==> src/rtl/uparc_fetch_pq.sv <==
// Instruction fetch stage with a prefetch queue: issues sequential IFU reads ahead of
// decode, buffers up to DEPTH {instr, pc, errors} entries, flushes and redirects on jump/exception.
module uparc_fetch_pq #(
  parameter int                    ADDR_WIDTH  = 32,
  parameter int                    INSTR_WIDTH = 32,
  parameter int                    DEPTH       = 4,
  parameter logic [ADDR_WIDTH-1:0] RESET_PC    = {ADDR_WIDTH{1'b0}}
) (
  input  logic                   clk,
  input  logic                   rst,
  input  logic [ADDR_WIDTH-1:0]  i_jump_addr,
  input  logic                   i_jump_valid,
  input  logic [ADDR_WIDTH-1:0]  i_except_haddr,
  input  logic                   i_except_valid,
  input  logic                   i_exec_stall,
  input  logic                   i_mem_stall,
  input  logic                   i_nullify,
  output logic                   o_fetch_stall,
  output logic                   o_bus_error,
  output logic                   o_addr_error,
  output logic [ADDR_WIDTH-1:0]  o_addr,
  output logic                   o_rd_cmd,
  input  logic                   i_busy,
  input  logic                   i_rsp_valid,
  input  logic [INSTR_WIDTH-1:0] i_instr_dat,
  input  logic                   i_err_align,
  input  logic                   i_err_bus,
  output logic                   o_valid,
  output logic [INSTR_WIDTH-1:0] o_instr,
  output logic [ADDR_WIDTH-1:0]  o_pc
);
  localparam int              PW      = $clog2(DEPTH);
  localparam int              CW      = $clog2(DEPTH + 1);
  localparam logic [CW-1:0]   DEPTH_C = CW'(DEPTH);

  logic [ADDR_WIDTH-1:0]  fetch_pc_r, req_pc_r;
  logic                   inflight_r, drop_r, halt_r;
  logic [PW-1:0]          rd_ptr_r, wr_ptr_r;
  logic [CW-1:0]          count_r;
  logic [INSTR_WIDTH-1:0] q_instr_r [DEPTH];
  logic [ADDR_WIDTH-1:0]  q_pc_r    [DEPTH];
  logic                   q_bus_r   [DEPTH];
  logic                   q_align_r [DEPTH];

  logic                   redirect_s, ready_s, pop_s, resp_s, push_s, free_s, rsp_err_s;
  logic                   issue_s, head_err_s;
  logic [ADDR_WIDTH-1:0]  target_s, issue_addr_s, fetch_pc_next_s;
  logic [CW-1:0]          cnt_next_s;

  assign redirect_s = i_except_valid || i_jump_valid;
  assign target_s   = i_except_valid ? i_except_haddr : i_jump_addr;
  assign ready_s    = !i_exec_stall && !i_mem_stall;
  assign o_valid    = (count_r != {CW{1'b0}});
  assign pop_s      = o_valid && ready_s && !redirect_s;
  // A response only counts against a request we actually issued since reset.
  assign resp_s     = i_rsp_valid && inflight_r;
  assign push_s     = resp_s && !drop_r && !redirect_s;
  assign free_s     = !inflight_r || i_rsp_valid;
  assign rsp_err_s  = i_err_bus || i_err_align;
  assign head_err_s = q_bus_r[rd_ptr_r] || q_align_r[rd_ptr_r];

  // Queue occupancy after this edge's flush/push/pop.
  always_comb begin
    cnt_next_s = count_r;
    if (redirect_s) begin
      cnt_next_s = {CW{1'b0}};
    end else if (push_s && !pop_s) begin
      cnt_next_s = count_r + CW'(1);
    end else if (!push_s && pop_s) begin
      cnt_next_s = count_r - CW'(1);
    end else begin
      cnt_next_s = count_r;
    end
  end

  // Issue decision and next fetch address; a faulting response stops fetch at once.
  always_comb begin
    issue_s         = 1'b0;
    issue_addr_s    = fetch_pc_r;
    fetch_pc_next_s = fetch_pc_r;
    if (redirect_s) begin
      if (free_s && !i_busy) begin
        issue_s         = 1'b1;
        issue_addr_s    = target_s;
        fetch_pc_next_s = target_s + ADDR_WIDTH'(4);
      end else begin
        fetch_pc_next_s = target_s;
      end
    end else if (!halt_r && !(push_s && rsp_err_s) && !i_busy && free_s && (cnt_next_s < DEPTH_C)) begin
      issue_s         = 1'b1;
      fetch_pc_next_s = fetch_pc_r + ADDR_WIDTH'(4);
    end else begin
      issue_s = 1'b0;
    end
  end

  // Head presentation: NOP when empty, redirecting, nullified or faulted.
  always_comb begin
    o_instr = {INSTR_WIDTH{1'b0}};
    if (o_valid && !redirect_s && !i_nullify && !head_err_s) begin
      o_instr = q_instr_r[rd_ptr_r];
    end else begin
      o_instr = {INSTR_WIDTH{1'b0}};
    end
  end

  assign o_pc          = o_valid ? q_pc_r[rd_ptr_r] : {ADDR_WIDTH{1'b0}};
  assign o_bus_error   = o_valid && q_bus_r[rd_ptr_r];
  assign o_addr_error  = o_valid && q_align_r[rd_ptr_r];
  assign o_fetch_stall = !o_valid;

  // Fetch control, request tracking and IFU command registers.
  always_ff @(posedge clk or posedge rst) begin
    if (rst) begin
      fetch_pc_r <= RESET_PC;
      req_pc_r   <= {ADDR_WIDTH{1'b0}};
      inflight_r <= 1'b0;
      drop_r     <= 1'b0;
      halt_r     <= 1'b0;
      o_rd_cmd   <= 1'b0;
      o_addr     <= {ADDR_WIDTH{1'b0}};
    end else begin
      fetch_pc_r <= fetch_pc_next_s;
      o_rd_cmd   <= issue_s;
      if (issue_s) begin
        o_addr     <= issue_addr_s;
        req_pc_r   <= issue_addr_s;
        inflight_r <= 1'b1;
      end else if (resp_s) begin
        inflight_r <= 1'b0;
      end
      if (redirect_s && inflight_r && !i_rsp_valid) begin
        drop_r <= 1'b1;
      end else if (resp_s) begin
        drop_r <= 1'b0;
      end
      if (redirect_s) begin
        halt_r <= 1'b0;
      end else if (push_s && rsp_err_s) begin
        halt_r <= 1'b1;
      end
    end
  end

  // Circular queue storage and pointers.
  always_ff @(posedge clk or posedge rst) begin
    if (rst) begin
      rd_ptr_r <= {PW{1'b0}};
      wr_ptr_r <= {PW{1'b0}};
      count_r  <= {CW{1'b0}};
      for (int i = 0; i < DEPTH; i++) begin
        q_instr_r[i] <= {INSTR_WIDTH{1'b0}};
        q_pc_r[i]    <= {ADDR_WIDTH{1'b0}};
        q_bus_r[i]   <= 1'b0;
        q_align_r[i] <= 1'b0;
      end
    end else begin
      count_r <= cnt_next_s;
      if (redirect_s) begin
        rd_ptr_r <= wr_ptr_r;
      end else begin
        if (pop_s) begin
          rd_ptr_r <= rd_ptr_r + PW'(1);
        end
        if (push_s) begin
          q_instr_r[wr_ptr_r] <= i_instr_dat;
          q_pc_r[wr_ptr_r]    <= req_pc_r;
          q_bus_r[wr_ptr_r]   <= i_err_bus;
          q_align_r[wr_ptr_r] <= i_err_align;
          wr_ptr_r            <= wr_ptr_r + PW'(1);
        end
      end
    end
  end
endmodule

==> config.mk <==
export PLATFORM = asap7
export DESIGN_NAME = uparc_fetch_pq
export DESIGN_NICKNAME = d
export VERILOG_FILES = /design/src/rtl/uparc_fetch_pq.sv
export SDC_FILE = /design/constraint.sdc
export NUM_CORES = 1
export LEC_CHECK = 0
export BUFFER_PORTS_ARGS = -buffer_cell BUFx2_ASAP7_75t_R
export CORE_UTILIZATION = 45
export CORNER = BC
export CTS_CLUSTER_DIAMETER = 50
export DETAILED_ROUTE_END_ITERATION = 6
export HOLD_SLACK_MARGIN = 10.0
export PLACE_DENSITY = 0.65
export REMOVE_ABC_BUFFERS = 1
export SYNTH_ARGS = -nofsm -noshare
export SYNTH_HDL_FRONTEND = slang
export SYNTH_SLANG_ARGS = --single-unit
==> constraint.sdc <==
# times in ps, capacitances in fF
create_clock -name clk -period 1430 [get_ports clk]
set_input_delay 71.5 -clock clk [delete_from_list [all_inputs] [get_ports clk]]
set_output_delay 71.5 -clock clk [all_outputs]
set_load 5 [all_outputs]
==> out/qor.csv, run 1 <==
metric;value;unit
finalNetCount;2528;
cts.sinks;339;
maxSlewHeadroom;5.642;%
grt_overflow;0;
drv_cap;0;
cts_buffers;19;
clkSlewWorstSetupHoldPaths;15;ps
slew_viol_final;0;
final_hold_viol_count;0;
m3_length;3.069;mm
floorplan.initialDensity;45.72;%
hold_path.class;in2reg;
avgSynthCellArea;0.1400;um^2
arrival;441;ps
die_x;26.90;um
crit-reg2reg-launch;count_r[0]$_DFFE_PP0P_;
path_buf_inv;3;
first_global_vias;17858;
yosysTopAreaCell;DFFASRHQNx1;
synth_top_area_share;46.05;%
drt_iter0_drc;487;
cp-startpoint;rd_ptr_r[1]$_DFFE_PP0P_;
area_growth_syn_to_layout;11.43;%
endpoint_kind;output pin;
startpoint_type;flop;
yosysMostFrequentCell;NAND2x1;
synth_area;279.1;um^2
rows;91;
via_per_inst;7.617;
crit_cells;5;
grt_pass1_wl;9.732;mm
synth_common_cells;NAND2x1 (341), OA21x2 (340), DFFASRHQNx1 (339);
rsz0062_at_grt;no;
pwr_density_cell;4819;nW/um^2
ys.flop_type;DFFASRHQNx1;
wl_m2;2.514;mm
p_leak;164.9;nW
cp.required;1359;ps
synth_seq_area_share;46.05;%
cts_tree;done;
synth.distinct_cells;38;
async_reset_ff_share;100.0;%
wl_per_cell;2.434;um
yosys_warnings;1;
critPathMaxFanout;65;
whs_path_depth;2;
final_util;50.95;%
place.gp.congestion;0.5622;
dpl.hpwl;4.025;mm
port_buffers;207;
postCtsHoldBufs;0;
setup_viol;0;
num_antenna_cells;0;
rr_worst_depth;7;
period_share;35.82;%
ir_drop;1.698;mV
insertion_delay;69;ps
design.die.area;723.7;um^2
critical_path.max_stage_delay;93;ps
clockBufferDepth;3;
r2r_slack;1055;ps
worst_slew_pin_slew;301.9;ps
netlist_instances;1994;
min-delay-start;i_except_haddr[0];
clock-root-buffer;BUFx8;
cts_setup_buffers;0;
die_h;26.90;um
nFillCells;3166;
cp_top_family;buffers and inverters;
ys_ff_latch;339;
drc;0;
fmax;1.952;GHz
cts_htree_levels;1;
antenna_left;0;
num_vias;19889;
grt_usage;10.25;%
place_ws;922.3;ps
yosys-top-cells-area;DFFASRHQNx1 (46%), OA21x2 (12%), NAND2x1 (11%);
cp_slowest_cell;DFFASRHQNx1;
outcome;finished, final reports clean;
wirelength;6.355;mm
period_needed;512.3;ps
finalWorstSetupSlack;917.7;ps
wl_m4;631;um
first_pass_iters;4;
cp_cell_sequence;BUFx3 > INVx2 > OA211x2 > OA21x2 > BUFx2;
fin_tns_setup;0;ps
grt_max_degree;137;
cts_resized;0;
coreArea;610.3;um^2
drive_gt1_share;38.00;%
finClkSkew;6.690;ps
worstSetupPathType;reg2out;
io_pins;208;
cell families (layout without fill, tap and decap cells):
family	count (synthesis)	after routing	synth area share, %
AOI/OAI and AO/OA	633	633	24.46
and+or+nand+nor	619	619	19.89
buffers and inverters	368	465	7.638
DFF	339	339	46.05
xor gates and xnor gates	34	34	1.954
other	1	339	0.01567
final timing paths:
check | to
max | o_pc[25]
min | fetch_pc_r[0]$_DFFE_PP0P_
max reg2reg | req_pc_r[4]$_DFFE_PP0P_
min reg2reg | fetch_pc_r[1]$_DFFE_PP0P_
max in group asynchronous | fetch_pc_r[1]$_DFFE_PP0P_
min in group asynchronous | q_instr_r[4]$_DFFE_PP0P_
sequential cells by signal, indices dropped and copies added, names as in the netlist, 3 cells and up:
name / cells
q_pc_r: 128
count_r: 3
q_instr_r: 128
q_align_r: 4
fetch_pc_r: 32
req_pc_r: 32
q_bus_r: 4
where the power goes:
| group | total, mW | switching [mW] | internal, mW |
|---|---|---|---|
| Combinational | 0.595 | 0.271 | 0.323 |
| Sequential | 0.650 | 0.0950 | 0.555 |
| Clock | 0.254 | 0.126 | 0.128 |
| Total | 1.50 | 0.492 | 1.01 |
area by class of cell:
| type | instances | area, um^2 | share of cell area [%] |
|---|---|---|---|
| Multi-Input combinational cell | 1286 | 129.3 | 41.59 |
| Clock inverter | 3 | 0.3353 | 0.1078 |
| Timing Repair Buffer | 220 | 16.64 | 5.350 |
| Tie cell | 339 | 14.83 | 4.769 |
| Sequential cell | 339 | 128.5 | 41.33 |
| Clock buffer | 26 | 6.532 | 2.101 |
| Tap cell | 182 | 5.307 | 1.707 |
| Inverter | 216 | 9.492 | 3.052 |
cell usage in the layout (no fill, tap or decap), types with 4 or more instances in the layout:
| cell | n |
|---|---|
| NAND2x1 | 341 |
| AND5x1 | 10 |
| OAI21x1 | 10 |
| OR5x1 | 4 |
| AO21x2 | 6 |
| AOI221x1 | 4 |
| NOR2x1 | 25 |
| AND4x1 | 17 |
| AO21x1 | 62 |
| BUFx3 | 9 |
| OA21x2 | 340 |
| BUFx8 | 5 |
| BUFx2 | 211 |
| OR3x1 | 36 |
| INVx1 | 214 |
| OR2x2 | 75 |
| DFFASRHQNx1 | 339 |
| AO32x1 | 30 |
| TIEHIx1 | 339 |
| OA211x2 | 146 |
| AO221x1 | 6 |
| OR4x1 | 16 |
| AOI211x1 | 5 |
| NAND3x1 | 5 |
| AND3x1 | 23 |
| XNOR2x2 | 22 |
| AOI21x1 | 16 |
| BUFx16f | 17 |
| AND2x2 | 60 |
| XOR2x2 | 12 |
through the flow:
step	area [um^2]	cells	hold slack, ps	total power [mW]
final	310.9	2611	16.38	1.499
after global routing	310.9	2611	13.97	1.546
after global placement	303.8	2581	40.58	1.242
after detailed placement	303.8	2581	41.73	1.248
after floorplan	282.0	2180	39.63	1.228
after CTS	310.6	2610	13.10	1.500
routing by layer:
layer | track usage, % | part of all wire [%]
M2 | 25.84 | 40
M3 | 20.78 | 48
M5 | 1.353 | 2.2
M4 | 2.177 | 9.9
M7 | 0 | 0
M6 | 0 | 0
No activity file was read; power rests on OpenSTA's default activity.
==> run 2: changes to the inputs <==
Clock period 1430 ps to 510 ps, I/O delays scaled along.
==> out/qor.csv, run 2 (same netlist as run 1, synthesis figures left out) <==
metric;value;unit
arrival;408;ps
die_h;26.90;um
grt_overflow;0;
outcome;finished, final reports clean;
wl_m2;2.625;mm
antenna_left;0;
rows;91;
cts_resized;0;
pwr_density_cell;13080;nW/um^2
top_regs;q_instr_r: 128 flops, q_pc_r: 128 flops;
ir_drop;4.254;mV
coreArea;610.3;um^2
critPathMaxFanout;32;
worst_slew_pin_slew;254.9;ps
finalNetCount;2771;
grt_usage;10.86;%
via_per_inst;7.386;
cp.required;485;ps
drc;0;
layout_common_cells;BUFx2 (444), NAND2x1 (341), OA21x2 (340), DFFASRHQNx1 (339), TIEHIx1 (339);
endpoint_kind;output pin;
final_common_cell;BUFx2;
maxSlewHeadroom;20.34;%
cts.sinks;339;
first_pass_iters;6;
cts_setup_buffers;0;
m3_length;3.316;mm
insertion_delay;68;ps
wirelength;6.695;mm
cts_buffers;19;
final_cells;2858;
setup_viol;0;
p_switching;1.413;mW
startpoint_type;flop;
cts_tree;done;
design.die.area;723.7;um^2
register_area;128.5;um^2
clock-root-buffer;BUFx8;
fmax;2.305;GHz
worstSetupPathType;reg2out;
area_growth_syn_to_layout;18.04;%
dp_cells;2592;
rsz0062_at_grt;no;
io_pins;208;
p_int;2.895;mW
wl_m4;635;um
place.gp.congestion;0.5577;
stdcell_area;329.4;um^2
final_hold_viol_count;0;
drive_gt1_share;43.72;%
die_x;26.90;um
wl_per_cell;2.343;um
dpl.hpwl;4.214;mm
multi_input_area;129.3;um^2
clkPwrFrac;16.8;%
num_antenna_cells;0;
comb_power_share;40.9;%
switching_share;32.80;%
cts_htree_levels;1;
fin_tns_setup;0;ps
first_global_vias;19114;
num_vias;21110;
hold_path.class;in2reg;
drv_cap;0;
floorplan.initialDensity;45.72;%
drt_iter0_drc;506;
clockBufferDepth;3;
finClkSkew;7.190;ps
nFillCells;3221;
dpl_cell_area;305.2;um^2
grt_pass1_wl;10.35;mm
clkSlewWorstSetupHoldPaths;15;ps
port_buffers;207;
period_needed;433.7;ps
slew_viol_final;0;
grt_max_degree;129;
power_frac_seq;42.3;%
fin_hold_ws;13.29;ps
period_share;85.05;%
p_leak;177.9;nW
## run 2: per-stage QoR
stage	setup slack [ps]	power, mW	utilization (%)
global route	64.31	4.439	53.97
floorplan	-358.9	3.427	-
detailed placement	111.0	3.508	50.01
global placement	119.4	3.491	49.96
CTS	83.35	4.305	53.97
finish	76.25	4.308	53.97
## run 2: repair_timing
| item | CTS | global route |
|---|---|---|
| endpoints found under the setup margin | 0 | 0 |
| hold endpoints to repair | 233 | 0 |
| hold buffers | 233 | 0 |
## run 2: final timing paths
check	slack [ps]	from	cells after the start	end
setup / recovery	76	rd_ptr_r[1]$_DFFE_PP0P_	6	o_instr[12]
hold / removal	13	i_err_bus	5	q_bus_r[1]$_DFFE_PP0P_
setup reg to reg	140	count_r[0]$_DFFE_PP0P_	7	fetch_pc_r[17]$_DFFE_PP0P_
hold reg to reg	46	fetch_pc_r[1]$_DFFE_PP0P_	1	req_pc_r[1]$_DFFE_PP0P_
max in group asynchronous	363	rst	7	fetch_pc_r[0]$_DFFE_PP0P_
min in group asynchronous	20	rst	5	q_pc_r[48]$_DFFE_PP0P_
## run 2: layer usage
layer  GRT usage (%)  vias up  part of all wire, %
M1                 -     7674                    -
M2             26.80    12092                   39
M3             22.61     1235                   50
M4             2.336      109                  9.5
M5             1.237        0                  1.8
M6                 0        0                    0
M7                 0        -                    0
## run 2: layout make-up
type,count,share of cell area [%]
Clock buffer,26,2.001
Clock inverter,7,0.1726
Inverter,216,2.882
Multi-Input combinational cell,1286,39.26
Sequential cell,339,39.01
Tap cell,182,1.611
Tie cell,339,4.502
Timing Repair Buffer,463,10.56
## run 2: power by group through the flow
stage | Combinational, mW | Sequential (mW) | Clock, mW
2_1_floorplan | 1.47 | 1.95 | 0
3_3_place_gp | 1.65 | 1.84 | 0
3_5_place_dp | 1.66 | 1.85 | 0
4_1_cts | 1.75 | 1.82 | 0.733
5_1_grt | 1.84 | 1.84 | 0.757
6_report | 1.76 | 1.82 | 0.725
## run 2: worst max-delay path: stages (launching register included)
cell and delay (ps):
DFFASRHQNx1 78, OA211x2 51, INVx1 7, OA21x2 18, AND5x1 103, OA21x2 34, BUFx2 20
==> run 3: changes to the inputs <==
Settings changed: ABC_AREA set to 1, PLACE_DENSITY 0.65 to not set.
==> out/qor.csv, run 3 <==
metric;value;unit
place_ws;77.90;ps
rr_endpoint;req_pc_r[22]$_DFFE_PP0P_;
synth_top_area_share;42.72;%
critPathMaxFanout;19;
design.die.area;775.8;um^2
drv_cap;0;
first_pass_iters;4;
setup_viol;0;
period_share;82.84;%
final_hold_viol_count;0;
top_regs;q_instr_r: 128 flops, q_pc_r: 128 flops;
synth_area;300.8;um^2
worst_slew_pin_slew;270.4;ps
final_util;54.16;%
finalWorstSetupSlack;87.50;ps
cp.required;559;ps
rows;95;
drive_gt1_share;33.26;%
area_growth_syn_to_layout;19.21;%
rsz0062_at_grt;no;
ir_drop;3.992;mV
die_h;27.85;um
die_x;27.85;um
avgSynthCellArea;0.1346;um^2
io_pins;208;
wl_m2;2.776;mm
crit-reg2reg-launch;inflight_r$_DFFE_PP0P_;
final_common_cell;BUFx2;
dp_cells;2910;
rr_worst_depth;12;
pwr_density_cell;12580;nW/um^2
grt_overflow;0;
num_vias;22374;
hold_path.class;in2reg;
drc;0;
netlist_instances;2235;
endpoint_kind;flop;
arrival;472;ps
dpl.hpwl;4.547;mm
slew_viol_final;0;
grt_pass1_wl;10.98;mm
antenna_left;0;
stdcell_area;358.6;um^2
grt_max_degree;124;
place.gp.congestion;0.5554;
port_buffers;207;
p_leak;184.4;nW
cts_buffers;19;
async_reset_ff_share;100.0;%
power.total;4.511;mW
wirelength;6.974;mm
fmax;2.367;GHz
synth_common_cells;NAND2x1 (355), DFFASRHQNx1 (339), OA21x2 (310);
outcome;finished, final reports clean;
ys.flop_type;DFFASRHQNx1;
hold_end;req_pc_r[24]$_DFFE_PP0P_;
min-delay-start;i_jump_addr[24];
final_cells;3221;
cts_tree;done;
yosysMostFrequentCell;NAND2x1;
insertion_delay;69;ps
wl_per_cell;2.165;um
finalNetCount;3078;
yosys-top-cells-area;DFFASRHQNx1 (43%), OA21x2 (11%), NAND2x1 (10%);
whs_path_depth;6;
floorplan.initialDensity;45.43;%
startpoint_type;flop;
fin_hold_ws;12.94;ps
coreArea;662.1;um^2
worstSetupPathType;reg2reg;
fin_tns_setup;0;ps
cts_htree_levels;1;
grt_usage;10.79;%
finClkSkew;8.797;ps
yosysTopAreaCell;DFFASRHQNx1;
dpl_cell_area;330.3;um^2
period_needed;422.5;ps
synth.distinct_cells;35;
first_global_vias;20782;
clockBufferDepth;3;
num_antenna_cells;0;
wl_m4;642;um
via_per_inst;6.946;
synth_seq_area_share;42.72;%
clock-root-buffer;BUFx8;
cts.sinks;339;
m3_length;3.429;mm
r2r_slack;87;ps
cts_resized;0;
clkSlewWorstSetupHoldPaths;14;ps
layout_common_cells;BUFx2 (485), NAND2x1 (353), DFFASRHQNx1 (339), TIEHIx1 (339), OA21x2 (310);
maxSlewHeadroom;15.49;%
drt_iter0_drc;512;
yosys_warnings;1;
ys_ff_latch;339;
run 3: cell types whose count changed in the layout (fill, tap and decap cells not counted), sizes merged, moves of 52 or more:
cell and change:
AO21 +214, AOI21 +82, BUF +52, NAND2 +78
NOR2 +166, OA211 -146, OR2 -70
run 3: repair_timing:
action	CTS	global route
endpoints found under the hold margin	226	30
setup buffers	0	0
hold buffers	275	2
run 3: worst max path at each step:
stage	start	end	slack, ps	cells after the start
detailed placement	i_except_valid	req_pc_r[22]$_DFFE_PP0P_	78	12
global route	inflight_r$_DFFE_PP0P_	req_pc_r[22]$_DFFE_PP0P_	74	12
CTS	inflight_r$_DFFE_PP0P_	req_pc_r[22]$_DFFE_PP0P_	88	12
global placement	i_except_valid	req_pc_r[7]$_DFFE_PP0P_	86	12
finish	inflight_r$_DFFE_PP0P_	req_pc_r[22]$_DFFE_PP0P_	87	12
floorplan	rd_ptr_r[0]$_DFFE_PP0P_	o_instr[0]	-254	6
run 3: layout make-up:
class                      instances  area [um^2]
clock buffer                      24        6.546
clock inverter                     9        1.239
fill                            3544        303.5
inverter                         241        10.63
multi-input combinational       1514        150.8
sequential                       339        128.5
tap                              238        6.940
tie                              339        14.83
timing repair buffer             517        39.10
run 3: cell families after synthesis:
| group | after synthesis | share of synthesized area (%) |
|---|---|---|
| AO/OA/AOI/OAI | 776 | 26.13 |
| XOR/XNOR | 17 | 0.9064 |
| buffers and inverters | 381 | 7.188 |
| flip-flops | 339 | 42.72 |
| other | 1 | 0.01454 |
| AND/OR/NAND/NOR | 721 | 23.04 |
run 3: power by group:
| part | switching (mW) | total, mW | internal, mW |
|---|---|---|---|
| clock | 0.366 | 0.738 | 0.372 |
| sequential | 0.258 | 1.80 | 1.54 |
| combinational | 0.960 | 1.98 | 1.02 |
| total | 1.58 | 4.51 | 2.93 |
run 3: metal layers:
metal  GRT usage, %  up-vias  part of all wire, %
M1                -     8371                    -
M2            26.84    12734                   40
M3            22.46     1147                   49
M4            1.991      122                  9.2
M5            1.335        0                  1.8
M6                0        0                    0
M7                0        -                    0
run 3: critical path, cell delays in order (launching register included):
cell         delay (ps)
DFFASRHQNx1          50
INVx1                14
AND3x1               24
NAND2x1              31
NAND2x2              15
NAND2x2              16
NOR2x1               10
OAI21x1              35
NOR2x2               57
NOR2x2               62
BUFx3                46
NAND2x2              11
NAND2x2              10
